File: src/rtl/engine_adder_tree.sv
// engine_adder_tree: reduces LANES signed lane inputs through a registered
// pairwise adder tree. Each tree sum is shifted, optionally negated, and
// accumulated over a multi-beat sequence that ends on a tagged last beat.
// The design has no backpressure and accepts one beat every cycle.
module engine_adder_tree #(
  parameter int unsigned LANES   = 4,
  parameter int unsigned IN_W    = 16,
  parameter int unsigned ACC_W   = 24,
  parameter int unsigned SHIFT_W = 3,
  parameter int unsigned SAT_EN  = 0
) (
  input  logic                     clk,
  input  logic                     rst,
  input  logic                     init,
  input  logic                     in_valid,
  input  logic [LANES*IN_W-1:0]    in_data,
  input  logic [SHIFT_W-1:0]       in_shift,
  input  logic                     in_neg,
  input  logic                     in_last,
  output logic [ACC_W-1:0]         acc_out,
  output logic                     out_valid,
  output logic                     ovf
);

  localparam int unsigned LVL    = $clog2(LANES);
  // Tree nodes are held at the final tree width. Each level still adds one
  // bit of headroom: level l only ever needs IN_W+l bits.
  localparam int unsigned TW     = IN_W + LVL;
  localparam int unsigned NODES  = 2 * LANES - 1;
  // Wide enough to hold the true shifted and negated term exactly.
  localparam int unsigned TERM_W = ACC_W + (1 << SHIFT_W) + 1;
  localparam int unsigned SUM_W  = TERM_W + 1;

  // Flat node storage. Level 0 holds the registered lanes at offset 0.
  // Level l starts at offset 2*LANES - 2*(LANES>>l). The root is the last node.
  function automatic int unsigned lvl_off(input int unsigned l);
    return 2 * LANES - 2 * (LANES >> l);
  endfunction

  logic signed [TW-1:0]   node_q [NODES];
  logic [LVL:0]           vld_q;
  logic [LVL:0]           neg_q;
  logic [LVL:0]           last_q;
  logic [SHIFT_W-1:0]     shf_q  [LVL+1];

  logic signed [ACC_W-1:0] acc_q;
  logic [ACC_W-1:0]        acc_out_q;
  logic                    out_valid_q;
  logic                    ovf_q;

  logic signed [TW-1:0]    root;
  logic [TERM_W-1:0]       ext;
  logic [TERM_W-1:0]       shifted;
  logic [TERM_W-1:0]       term_w;
  logic [SUM_W-1:0]        sum_w;
  logic                    term_ovf;
  logic                    sum_ovf;
  logic [ACC_W-1:0]        acc_d;

  // Tree data path: register the sign-extended lanes, then add pairs level by level.
  always_ff @(posedge clk or posedge rst) begin
    if (rst) begin
      for (int unsigned n = 0; n < NODES; n++) begin
        node_q[n] <= '0;
      end
    end else begin
      for (int unsigned j = 0; j < LANES; j++) begin
        node_q[j] <= TW'($signed(in_data[j*IN_W +: IN_W]));
      end
      for (int unsigned l = 1; l <= LVL; l++) begin
        for (int unsigned j = 0; j < (LANES >> l); j++) begin
          node_q[lvl_off(l) + j] <= node_q[lvl_off(l-1) + 2*j]
                                  + node_q[lvl_off(l-1) + 2*j + 1];
        end
      end
    end
  end

  // Sideband moves with the data. Only the valid bits are cleared by init,
  // and that alone is enough to drop every beat still in the tree.
  always_ff @(posedge clk or posedge rst) begin
    if (rst) begin
      vld_q  <= '0;
      neg_q  <= '0;
      last_q <= '0;
      for (int unsigned l = 0; l <= LVL; l++) begin
        shf_q[l] <= '0;
      end
    end else begin
      if (init) begin
        vld_q <= '0;
      end else begin
        vld_q <= {vld_q[LVL-1:0], in_valid};
      end
      neg_q    <= {neg_q[LVL-1:0], in_neg};
      last_q   <= {last_q[LVL-1:0], in_last};
      shf_q[0] <= in_shift;
      for (int unsigned l = 1; l <= LVL; l++) begin
        shf_q[l] <= shf_q[l-1];
      end
    end
  end

  assign root = node_q[NODES-1];

  // Shift, negate and add at full precision. Overflow of the term and
  // overflow of the sum are both detected from the high bits of the wide values.
  always_comb begin
    ext      = TERM_W'(root);
    shifted  = ext << shf_q[LVL];
    term_w   = neg_q[LVL] ? ('0 - shifted) : shifted;
    term_ovf = (|term_w[TERM_W-1:ACC_W-1]) && !(&term_w[TERM_W-1:ACC_W-1]);
    sum_w    = SUM_W'(acc_q) + SUM_W'($signed(term_w));
    sum_ovf  = (|sum_w[SUM_W-1:ACC_W-1]) && !(&sum_w[SUM_W-1:ACC_W-1]);
    acc_d    = sum_w[ACC_W-1:0];
    if ((SAT_EN != 0) && sum_ovf) begin
      acc_d = sum_w[SUM_W-1] ? {1'b1, {(ACC_W-1){1'b0}}}
                             : {1'b0, {(ACC_W-1){1'b1}}};
    end
  end

  // Accumulator and result registers. init overrides any beat arriving here.
  always_ff @(posedge clk or posedge rst) begin
    if (rst) begin
      acc_q       <= '0;
      acc_out_q   <= '0;
      out_valid_q <= 1'b0;
      ovf_q       <= 1'b0;
    end else if (init) begin
      acc_q       <= '0;
      acc_out_q   <= '0;
      out_valid_q <= 1'b0;
      ovf_q       <= 1'b0;
    end else begin
      out_valid_q <= 1'b0;
      if (vld_q[LVL]) begin
        if (term_ovf || sum_ovf) begin
          ovf_q <= 1'b1;
        end
        if (last_q[LVL]) begin
          acc_out_q   <= acc_d;
          out_valid_q <= 1'b1;
          acc_q       <= '0;
        end else begin
          acc_q <= acc_d;
        end
      end
    end
  end

  assign acc_out   = acc_out_q;
  assign out_valid = out_valid_q;
  assign ovf       = ovf_q;

endmodule

File: config.mk
export PLATFORM = ihp-sg13g2
export DESIGN_NAME = engine_adder_tree
export DESIGN_NICKNAME = d
export VERILOG_FILES = /design/src/rtl/engine_adder_tree.sv
export SDC_FILE = /design/constraint.sdc
export NUM_CORES = 1
export LEC_CHECK = 0
export BUFFER_PORTS_ARGS = -buffer_cell sg13g2_buf_2
export CAP_MARGIN = 25
export CORE_MARGIN = 20
export CORE_UTILIZATION = 61
export DETAILED_ROUTE_END_ITERATION = 8
export GPL_TIMING_DRIVEN = 1
export PLACE_DENSITY = 0.83
export SLEW_MARGIN = 20
export SYNTH_ARGS = -nofsm -noshare
export SYNTH_HDL_FRONTEND = slang
export SYNTH_SLANG_ARGS = --single-unit
export TNS_END_PERCENT = 20
File: constraint.sdc
create_clock -name clk -period 6.99 [get_ports clk]
set_input_delay 1.0485 -clock clk [delete_from_list [all_inputs] [get_ports clk]]
set_output_delay 1.0485 -clock clk [all_outputs]
set_load 0.005 [all_outputs]
==> results.json, run 1 <==
{
  "syn-instance-count": 1215,
  "arrival_ns": 4.37,
  "drv_fanout": 1,
  "hold_class": "reg -> reg",
  "clock_latency_ns": 0.38,
  "num_vias": 9082,
  "path_max_fanout": 8,
  "avgSynthCellArea_sq_um": 16.3,
  "drt_iter0_markers": 591,
  "overflow": 0,
  "cts_buffer_depth": 3,
  "mostFrequentLayoutCells": "dfrbpq_1, xnor2_1, nor2_1, buf_2, o21ai_1",
  "cts_tree": "done",
  "dieWidth_um": 220,
  "dr_wl_metal3_um": 14500,
  "startpoint_type": "flop",
  "cp_cell_sequence": "buf_1, buf_1, buf_1, buf_1, mux4_1, mux2_1, or2_1, nor2_1, nand4_1, or2_1, o21ai_1, a221oi_1, o21ai_1, nand3_1, a21o_1, o21ai_1, o21ai_1, and3_1, mux2_1, a21oi_2",
  "root_buffer": "buf_8",
  "setup_ws_ns": 2.86,
  "setup-tns-final_ns": 0,
  "grt_use_total_pct": 9.58,
  "dieHeight_um": 220,
  "antennaDiodeCount": 0,
  "clk_pin_slew_worst_paths_ns": 0.03,
  "crit_path_start": "shf_q[0]",
  "fmax_ghz": 0.242,
  "area_growth_pct": 11.7,
  "totalWireLength_um": 35000,
  "dominantRegCellSynth": "dfrbpq_1",
  "dr_wl_metal4_um": 1960,
  "skew_ns": 0.0185,
  "setup_viol": 0,
  "status": "complete, but fails checks",
  "ant_nets": 0,
  "required_ns": 7.24,
  "fin_util_pct": 70.8,
  "worst_setup_path_end_kind": "flop",
  "slowest_delay_ns": 0.31,
  "nets": 1438,
  "worst_pin_slew_ns": 0.616,
  "p_leak_nw": 737,
  "htreeDepth": 5,
  "antenna_found_initial": 0,
  "wl_metal2_um": 18600,
  "yosysWarnings": 1,
  "powerDensity_nw_per_um2": 160,
  "cts-hold-fix-buffers": 0,
  "tapcell.inserted": 0,
  "slew_violations": 0,
  "vdd_drop_max_uv": 3260,
  "place.gp.congestion": 0.545,
  "instances_no_fill": 1371,
  "path_class": "reg -> reg",
  "synth_fp_nets": 1288,
  "violations": "fanout limit",
  "fin_crit_ns": 4.13,
  "cts_sinks": 184,
  "ys_ff_latch": 184,
  "worstHoldStart": "shf_q[7]",
  "drt-pass1-iter-count": 4,
  "slowest_stage": "buf_1",
  "wl_per_cell_um": 25.6,
  "portBuffers": 98,
  "drive_gt1_share_pct": 11.1,
  "synthesis.area_sq_um": 19800,
  "relSlewSlack_pct": 75.4,
  "rsz0062_at_grt": "false",
  "grt_pass1_vias": 8763,
  "fill_cells": 1359,
  "maxCapViolCount": 0,
  "seq_area_frac_synth_pct": 45.5,
  "timing.rr.start": "shf_q[0]",
  "dpl.cell_count": 1314,
  "power_mw": 3.55,
  "dp_slack_ns": 3.02,
  "start_util_pct": 63.3,
  "grt_max_degree": 17,
  "core_sq_um": 31300,
  "ctsResizeCount": 0,
  "die_area_sq_um": 48500,
  "ys_types": 34,
  "grt_pass1_wl_um": 55600,
  "viasPerCell": 6.62,
  "cts_setup_buffers": 0,
  "final_common_cell": "dfrbpq_1",
  "cts_buffers": 49,
  "placementRows": 46,
  "io-pin-count": 99,
  "fin_crit_sh_pct": 59.0,
  "dp_hpwl_um": 26200,
  "hold_viol": 0,
  "drc": 0
}
-- state kept, by name (all words and copies together) (netlist names) --
name	cells
acc_out	24
acc_q	24
last_q	3
neg_q	3
node_q	98
out_valid	1
ovf	1
root	18
shf_q	9
vld_q	3
-- synth_stat cells, types with 30 or more instances --
library cell / n / area, sq um
buf_1: 57 / 414
a21oi_1: 78 / 708
dfrbpq_1: 184 / 9010
nand3_1: 40 / 363
xor2_1: 46 / 668
nor3_1: 45 / 408
or2_1: 32 / 290
a21o_1: 30 / 381
o21ai_1: 97 / 880
and2_1: 30 / 272
nand2_1: 89 / 646
inv_1: 56 / 305
xnor2_1: 114 / 1650
nor2_1: 113 / 820
-- final timing paths --
path | depth (start not counted) | slack, ns | to
worst max-delay path | 20 | 2.86 | ovf
worst min-delay path | 0 | 0.19 | shf_q[4]
worst max register to register | 20 | 2.86 | ovf
worst min register to register | 0 | 0.19 | shf_q[4]
max in group asynchronous | 6 | 5.00 | root[8]
min in group asynchronous | 2 | 1.01 | acc_q[2]
-- where the power goes --
group | internal [mW] | total, mW | switching, mW
sequential | 1.57 | 1.67 | 0.0955
clock | 0.683 | 1.01 | 0.332
combinational | 0.380 | 0.865 | 0.485
total | 2.64 | 3.55 | 0.912
-- stage by stage --
step	hold WS [ns]	instance area (sq um)
final	0.190	22200
after global routing	0.187	22200
after CTS	0.192	22200
after detailed placement	0.184	20600
after global placement	0.187	20600
after floorplan	0.184	19800
-- cell type report --
cell class	count	area, sq um	area share [%]
multi-input cells	898	9830	44.4
flip-flops and latches	184	9010	40.7
clock buffers	49	1500	6.79
inverters	56	305	1.38
clock inverters	8	43.5	0.197
repair buffers	176	1460	6.57
-- cells by family (layout without fill, tap and decap cells) --
logic type	count (synthesis)	count (layout)	share of synthesized area (%)
mux	40	40	5.39
simple gates	441	441	19.2
flops	184	184	45.5
compound gates	257	257	13.2
buf+inv	133	289	4.96
xor+xnor	160	160	11.7
-- worst max-delay path: cells and delay by family, from the launching register on --
family | cells | cell delay (ns)
flops | 1 | 0.23
mux | 3 | 0.63
simple gates | 6 | 1.01
buf+inv | 4 | 1.12
compound gates | 7 | 1.01
-- metal layers --
layer   up-vias  part of all wire (%)  GRT usage, %
Metal5        -                 0.068             0
Metal4        6                   5.6         0.375
Metal2     4080                    53          25.4
Metal1     4643                     -             -
Metal3      353                    41          13.9
No activity file was read; power rests on OpenSTA's default activity.
==> run 2, diff against run 1 <==
--- a/config.mk
+++ b/config.mk
@@ -8,10 +8,10 @@
 export BUFFER_PORTS_ARGS = -buffer_cell sg13g2_buf_2
 export CAP_MARGIN = 25
 export CORE_MARGIN = 20
-export CORE_UTILIZATION = 61
+export CORE_UTILIZATION = 55
 export DETAILED_ROUTE_END_ITERATION = 8
 export GPL_TIMING_DRIVEN = 1
-export PLACE_DENSITY = 0.83
+export PLACE_DENSITY = 0.79
 export SLEW_MARGIN = 20
 export SYNTH_ARGS = -nofsm -noshare
 export SYNTH_HDL_FRONTEND = slang
==> constraint.sdc (replaced) <==
create_clock -name clk -period 3.4 [get_ports clk]
set_input_delay 0.51 -clock clk [delete_from_list [all_inputs] [get_ports clk]]
set_output_delay 0.51 -clock clk [all_outputs]
set_load 0.005 [all_outputs]
==> run 2 against run 1 <==
The flow still finishes with violations (fanout limit). Final area increased by 0.66%. Hold slack better by 0.0023 ns. Register-to-register slack worse by 2.7 ns. Setup slack worse by 2.7 ns. Maximum frequency rose by 27%. Largest power group unchanged.
==> results.json, run 2 (same netlist as run 1, synthesis figures left out) <==
{
  "area_growth_pct": 12.5,
  "drt_iter0_markers": 483,
  "placementRows": 49,
  "setup_ws_ns": 0.163,
  "htreeDepth": 5,
  "setup_viol": 0,
  "dr_wl_metal3_um": 13400,
  "setup-tns-final_ns": 0,
  "skew_ns": 0.00873,
  "metal2_usage_pct": 22.0,
  "cts_buffer_depth": 3,
  "status": "complete, but fails checks",
  "holdPathEnd": "last_q[1]",
  "cts_tree": "done",
  "dr_wl_metal4_um": 1560,
  "largest_reg_flops": 98,
  "drc": 0,
  "clk_pin_slew_worst_paths_ns": 0.03,
  "startpoint_type": "flop",
  "register_area_sq_um": 9010,
  "hold-path-cell-count": 0,
  "dpl_cell_area_sq_um": 20700,
  "num_vias": 8857,
  "power_mw": 7.29,
  "r2r-end": "ovf",
  "die_area_sq_um": 52800,
  "whs_ns": 0.192,
  "grt_max_degree": 17,
  "slew_violations": 0,
  "fin_crit_sh_pct": 95.2,
  "worst_pin_slew_ns": 0.518,
  "totalWireLength_um": 33400,
  "reg2reg_depth": 18,
  "final_common_cell": "dfrbpq_1",
  "relSlewSlack_pct": 79.3,
  "viasPerCell": 6.40,
  "drv_fanout": 1,
  "drt-pass1-iter-count": 5,
  "core_sq_um": 35100,
  "use_metal4_pct": 0.334,
  "arrival_ns": 3.48,
  "start_util_pct": 56.5,
  "portBuffers": 98,
  "cts_sinks": 184,
  "timing.rr.start": "shf_q[0]",
  "grt_busiest_layer": "Metal2",
  "r2r_setup_slack_ns": 0.16,
  "use_metal3_pct": 12.2,
  "fin_crit_ns": 3.24,
  "dp_slack_ns": 0.141,
  "fill_cells": 1727,
  "dp_hpwl_um": 25500,
  "drive_gt1_share_pct": 12.1,
  "grt_pass1_vias": 8564,
  "antennaDiodeCount": 0,
  "violations": "fanout limit",
  "nets": 1450,
  "p_leak_nw": 952,
  "hold_viol": 0,
  "dpl.cell_count": 1320,
  "path_class": "reg -> reg",
  "io-pin-count": 99,
  "hold_class": "reg -> reg",
  "clock_latency_ns": 0.37,
  "multiInputGateArea_sq_um": 9850,
  "wl_metal2_um": 18500,
  "required_ns": 3.64,
  "ant_nets": 0,
  "wl_per_cell_um": 24.2,
  "maxCapViolCount": 0,
  "antenna_found_initial": 0,
  "fmax_ghz": 0.309,
  "worstHoldStart": "last_q[0]",
  "grt_use_total_pct": 8.36,
  "grt_pass1_wl_um": 53400,
  "design_area_sq_um": 22300,
  "top_register": "node_q",
  "instances_no_fill": 1383,
  "dieHeight_um": 230,
  "root_buffer": "buf_8",
  "place.gp.congestion": 0.544,
  "dieWidth_um": 230,
  "overflow": 0,
  "fin_util_pct": 63.5,
  "tapcell.inserted": 0,
  "vdd_drop_max_uv": 6560,
  "worst_setup_path_end_kind": "flop",
  "cts_buffers": 49,
  "path_max_fanout": 8,
  "powerDensity_nw_per_um2": 327,
  "mostFrequentLayoutCells": "dfrbpq_1, xnor2_1, nor2_1, buf_2, o21ai_1"
}
-- run 2: critical path: stages (launching register included) --
cell      delay [ns]
dfrbpq_1        0.35
buf_8           0.16
buf_2           0.12
mux4_1          0.25
mux2_1          0.21
or2_1           0.14
nor2_1          0.09
nand4_1         0.20
or2_1           0.22
o21ai_1         0.15
xnor2_1         0.15
nand2_1         0.08
nand3_1         0.20
nor3_1          0.19
o21ai_1         0.12
nand4_1         0.08
nand4_1         0.18
mux2_1          0.17
a21oi_2         0.06
-- run 2: worst max-delay path by stage --
| stage | startpoint | to | slack (ns) |
|---|---|---|---|
| CTS | shf_q[2] | ovf | 0.12 |
| finish | shf_q[0] | ovf | 0.16 |
| detailed placement | shf_q[0] | ovf | 0.14 |
| global placement | shf_q[1] | ovf | 0.29 |
| floorplan | shf_q[2] | ovf | 0.55 |
| global route | shf_q[2] | ovf | -0.05 |
-- run 2: what timing repair did --
| action | in CTS | in global routing |
|---|---|---|
| setup buffers | 0 | 6 |
| endpoints found under the setup margin | 0 | 15 |
| hold buffers | 0 | 0 |
| resized for setup | 0 | 4 |
-- run 2: final cells by class --
type | count | share of cell area, %
Multi-Input combinational cell | 898 | 44.2
Clock buffer | 49 | 6.75
Timing Repair Buffer | 188 | 7.08
Clock inverter | 8 | 0.195
Inverter | 56 | 1.38
Sequential cell | 184 | 40.4
-- run 2: metal layers --
metal / part of all wire [%] / vias to the layer above
Metal3: 40 / 259
Metal4: 4.7 / 2
Metal5: 0.060 / -
Metal1: - / 4662
Metal2: 55 / 3934
-- run 2: report_power, final --
| part | internal, mW | total [mW] | switching [mW] |
|---|---|---|---|
| Clock | 1.40 | 2.08 | 0.680 |
| Sequential | 3.24 | 3.43 | 0.194 |
| Combinational | 0.796 | 1.78 | 0.984 |
| Total | 5.43 | 7.29 | 1.86 |
==> run 3, diff against run 2 <==
--- a/config.mk
+++ b/config.mk
@@ -5,13 +5,15 @@
 export SDC_FILE = /design/constraint.sdc
 export NUM_CORES = 1
 export LEC_CHECK = 0
+export ABC_AREA = 1
 export BUFFER_PORTS_ARGS = -buffer_cell sg13g2_buf_2
 export CAP_MARGIN = 25
 export CORE_MARGIN = 20
-export CORE_UTILIZATION = 55
+export CORE_UTILIZATION = 54
+export CTS_BUF_LIST = sg13g2_buf_8
 export DETAILED_ROUTE_END_ITERATION = 8
 export GPL_TIMING_DRIVEN = 1
-export PLACE_DENSITY = 0.79
+export PLACE_DENSITY = 0.76
 export SLEW_MARGIN = 20
 export SYNTH_ARGS = -nofsm -noshare
 export SYNTH_HDL_FRONTEND = slang
==> run 3 against run 2 <==
The flow still finishes with violations (fanout limit). Combinational power fell by 33%. Clock skew is 0.0044 ns higher. First-iteration DRC count is 38% lower. Utilization up 0.50 points. Largest power group unchanged.
==> results.json, run 3 <==
{
  "yosys.area_share.simple_pct": 22.7,
  "hold_viol": 0,
  "num_vias": 6888,
  "dr_wl_metal4_um": 845,
  "cts_buffers": 49,
  "dr_wl_metal3_um": 10700,
  "yosysTopAreaCellShare_pct": 54.7,
  "htreeDepth": 5,
  "drv_fanout": 1,
  "nets": 1299,
  "synthesis.area_sq_um": 16500,
  "slowest_delay_ns": 0.25,
  "avgSynthCellArea_sq_um": 16.3,
  "antenna_found_initial": 0,
  "tapcell.inserted": 0,
  "wl_per_cell_um": 20.4,
  "required_ns": 3.57,
  "start_util_pct": 55.6,
  "area_growth_pct": 15.0,
  "relSlewSlack_pct": 90.9,
  "fin_crit_sh_pct": 96.3,
  "cts_buffer_depth": 3,
  "synth_commonest_cells": "nand2_1, dfrbpq_1, o21ai_1",
  "path_common_cell": "buf_1",
  "fin_crit_ns": 3.27,
  "arrival_ns": 3.45,
  "drc": 0,
  "register_area_sq_um": 9020,
  "slowest_stage": "dfrbpq_2",
  "powerDensity_nw_per_um2": 333,
  "fill_cells": 1447,
  "cts_tree": "done",
  "path_class": "reg -> reg",
  "startpoint_type": "flop",
  "ant_nets": 0,
  "drt-pass1-iter-count": 4,
  "drt_iter0_markers": 298,
  "power_mw": 6.31,
  "synth_compound_area_share_pct": 9.66,
  "yosysWarnings": 1,
  "seq_area_frac_synth_pct": 54.7,
  "cts_sinks": 184,
  "root_buffer": "buf_8",
  "io-pin-count": 99,
  "wl_metal2_um": 13600,
  "ys_types": 33,
  "top_register": "node_q",
  "synth_fp_nets": 1086,
  "synth_comb_area_leader": "simple AND/OR/NAND/NOR gates",
  "setup-tns-final_ns": 0,
  "antennaDiodeCount": 0,
  "mostFrequentLayoutCells": "nand2_1, dfrbpq_1, buf_2, o21ai_1, buf_1",
  "grt_max_degree": 17,
  "hold_class": "reg -> reg",
  "clk_pin_slew_worst_paths_ns": 0.03,
  "ys_top_cells_by_area": "dfrbpq_1, nand2_1, o21ai_1",
  "synth_xor_area_share_pct": 7.57,
  "place.gp.congestion": 0.531,
  "multiInputGateArea_sq_um": 6730,
  "syn-instance-count": 1013,
  "dieWidth_um": 215,
  "worst_setup_path_end_kind": "flop",
  "totalWireLength_um": 25200,
  "worst_pin_slew_ns": 0.229,
  "portBuffers": 98,
  "p_leak_nw": 797,
  "viasPerCell": 5.59,
  "overflow": 0,
  "maxCapViolCount": 0,
  "vdd_drop_max_uv": 8330,
  "slew_violations": 0,
  "clock_latency_ns": 0.31,
  "grt_use_total_pct": 7.26,
  "final_common_cell": "nand2_1",
  "grt_pass1_wl_um": 39400,
  "synth.most_common_cell": "nand2_1",
  "path_max_fanout": 7,
  "highest_layer": "Metal4",
  "skew_ns": 0.0131,
  "core_sq_um": 29600,
  "ys_ff_latch": 184,
  "drive_gt1_share_pct": 15.9,
  "status": "complete, but fails checks",
  "largest_reg_flops": 98,
  "dieHeight_um": 215,
  "fmax_ghz": 0.305,
  "placementRows": 45,
  "muxShareOfSynthArea_pct": 0.770,
  "dp_hpwl_um": 18600,
  "dominantRegCellSynth": "dfrbpq_1",
  "synth_area_leader_cell": "dfrbpq_1",
  "violations": "fanout limit",
  "die_area_sq_um": 46100,
  "grt_pass1_vias": 6687,
  "setup_viol": 0
}
run 3: cell types whose count changed in the layout (fill, tap and decap cells not counted), sizes merged, moves of 17 or more:
| cell | before | now |
|---|---|---|
| a221oi | 23 | 0 |
| inv | 64 | 86 |
| nand2 | 89 | 247 |
| or2 | 32 | 10 |
| xnor2 | 114 | 50 |
| nor3 | 45 | 3 |
| and2 | 30 | 4 |
| a21o | 30 | 7 |
| mux4 | 17 | 0 |
| nand2b | 17 | 39 |
| a22oi | 28 | 3 |
| nor2 | 113 | 77 |
run 3: layer usage:
| metal | vias to the layer above | global-route usage [%] |
|---|---|---|
| Metal5 | - | 0 |
| Metal4 | 0 | 0.0870 |
| Metal3 | 138 | 11.7 |
| Metal2 | 2935 | 17.9 |
| Metal1 | 3815 | - |
run 3: per-stage QoR:
| step | util [%] | worst slack [ns] | std cells | instance area, sq um | hold WS (ns) |
|---|---|---|---|---|---|
| after floorplan | - | 0.669 | 1013 | 16500 | 0.184 |
| after global placement | 59.0 | 0.382 | 1144 | 17500 | 0.184 |
| after detailed placement | 59.0 | 0.234 | 1144 | 17500 | 0.184 |
| after CTS | 63.1 | 0.208 | 1201 | 18700 | 0.192 |
| after global routing | 64.0 | -0.162 | 1232 | 19000 | 0.194 |
| final | 64.0 | 0.126 | 1232 | 19000 | 0.192 |
run 3: kinds of logic (layout without fill, tap and decap cells):
logic type,count (synthesis),count (layout)
buffers and inverters,104,323
DFF,184,184
muxes,7,7
AOI/OAI and AO/OA,171,171
and+or+nand+nor,461,461
xor gates and xnor gates,86,86
run 3: critical path, delay by kind of cell (launching register included):
kind	cells	cell delay, ns
and+or+nand+nor	6	0.54
AOI/OAI and AO/OA	4	0.40
DFF	1	0.25
buffers and inverters	28	1.94
run 3: path summary, 6_finish.rpt:
path                       startpoint         end  slack, ns  depth (start not counted)
hold reg to reg              neg_q[1]    neg_q[2]       0.19                          0
hold / removal               neg_q[1]    neg_q[2]       0.19                          0
max in group asynchronous         rst  node_q[55]       2.05                          6
setup / recovery             shf_q[0]  acc_out[3]       0.13                         38
setup reg to reg             shf_q[0]  acc_out[3]       0.13                         38
min in group asynchronous         rst  acc_out[5]       0.48                          2
run 3: cell type report:
type / instances / area share, %
Sequential cell: 184 / 47.6
Multi-Input combinational cell: 725 / 35.5
Timing Repair Buffer: 188 / 8.25
Clock buffer: 49 / 6.09
Inverter: 78 / 2.41
Clock inverter: 8 / 0.230
run 3: what timing repair did:
action / CTS / global route
setup endpoints to repair: 0 / 7
setup buffers: 0 / 31
resized for setup: 0 / 13
hold buffers: 0 / 0
run 3: power breakdown:
part	switching [mW]	internal, mW
logic	0.670	0.521
registers	0.120	3.34
clock network	0.599	1.06
total	1.39	4.92
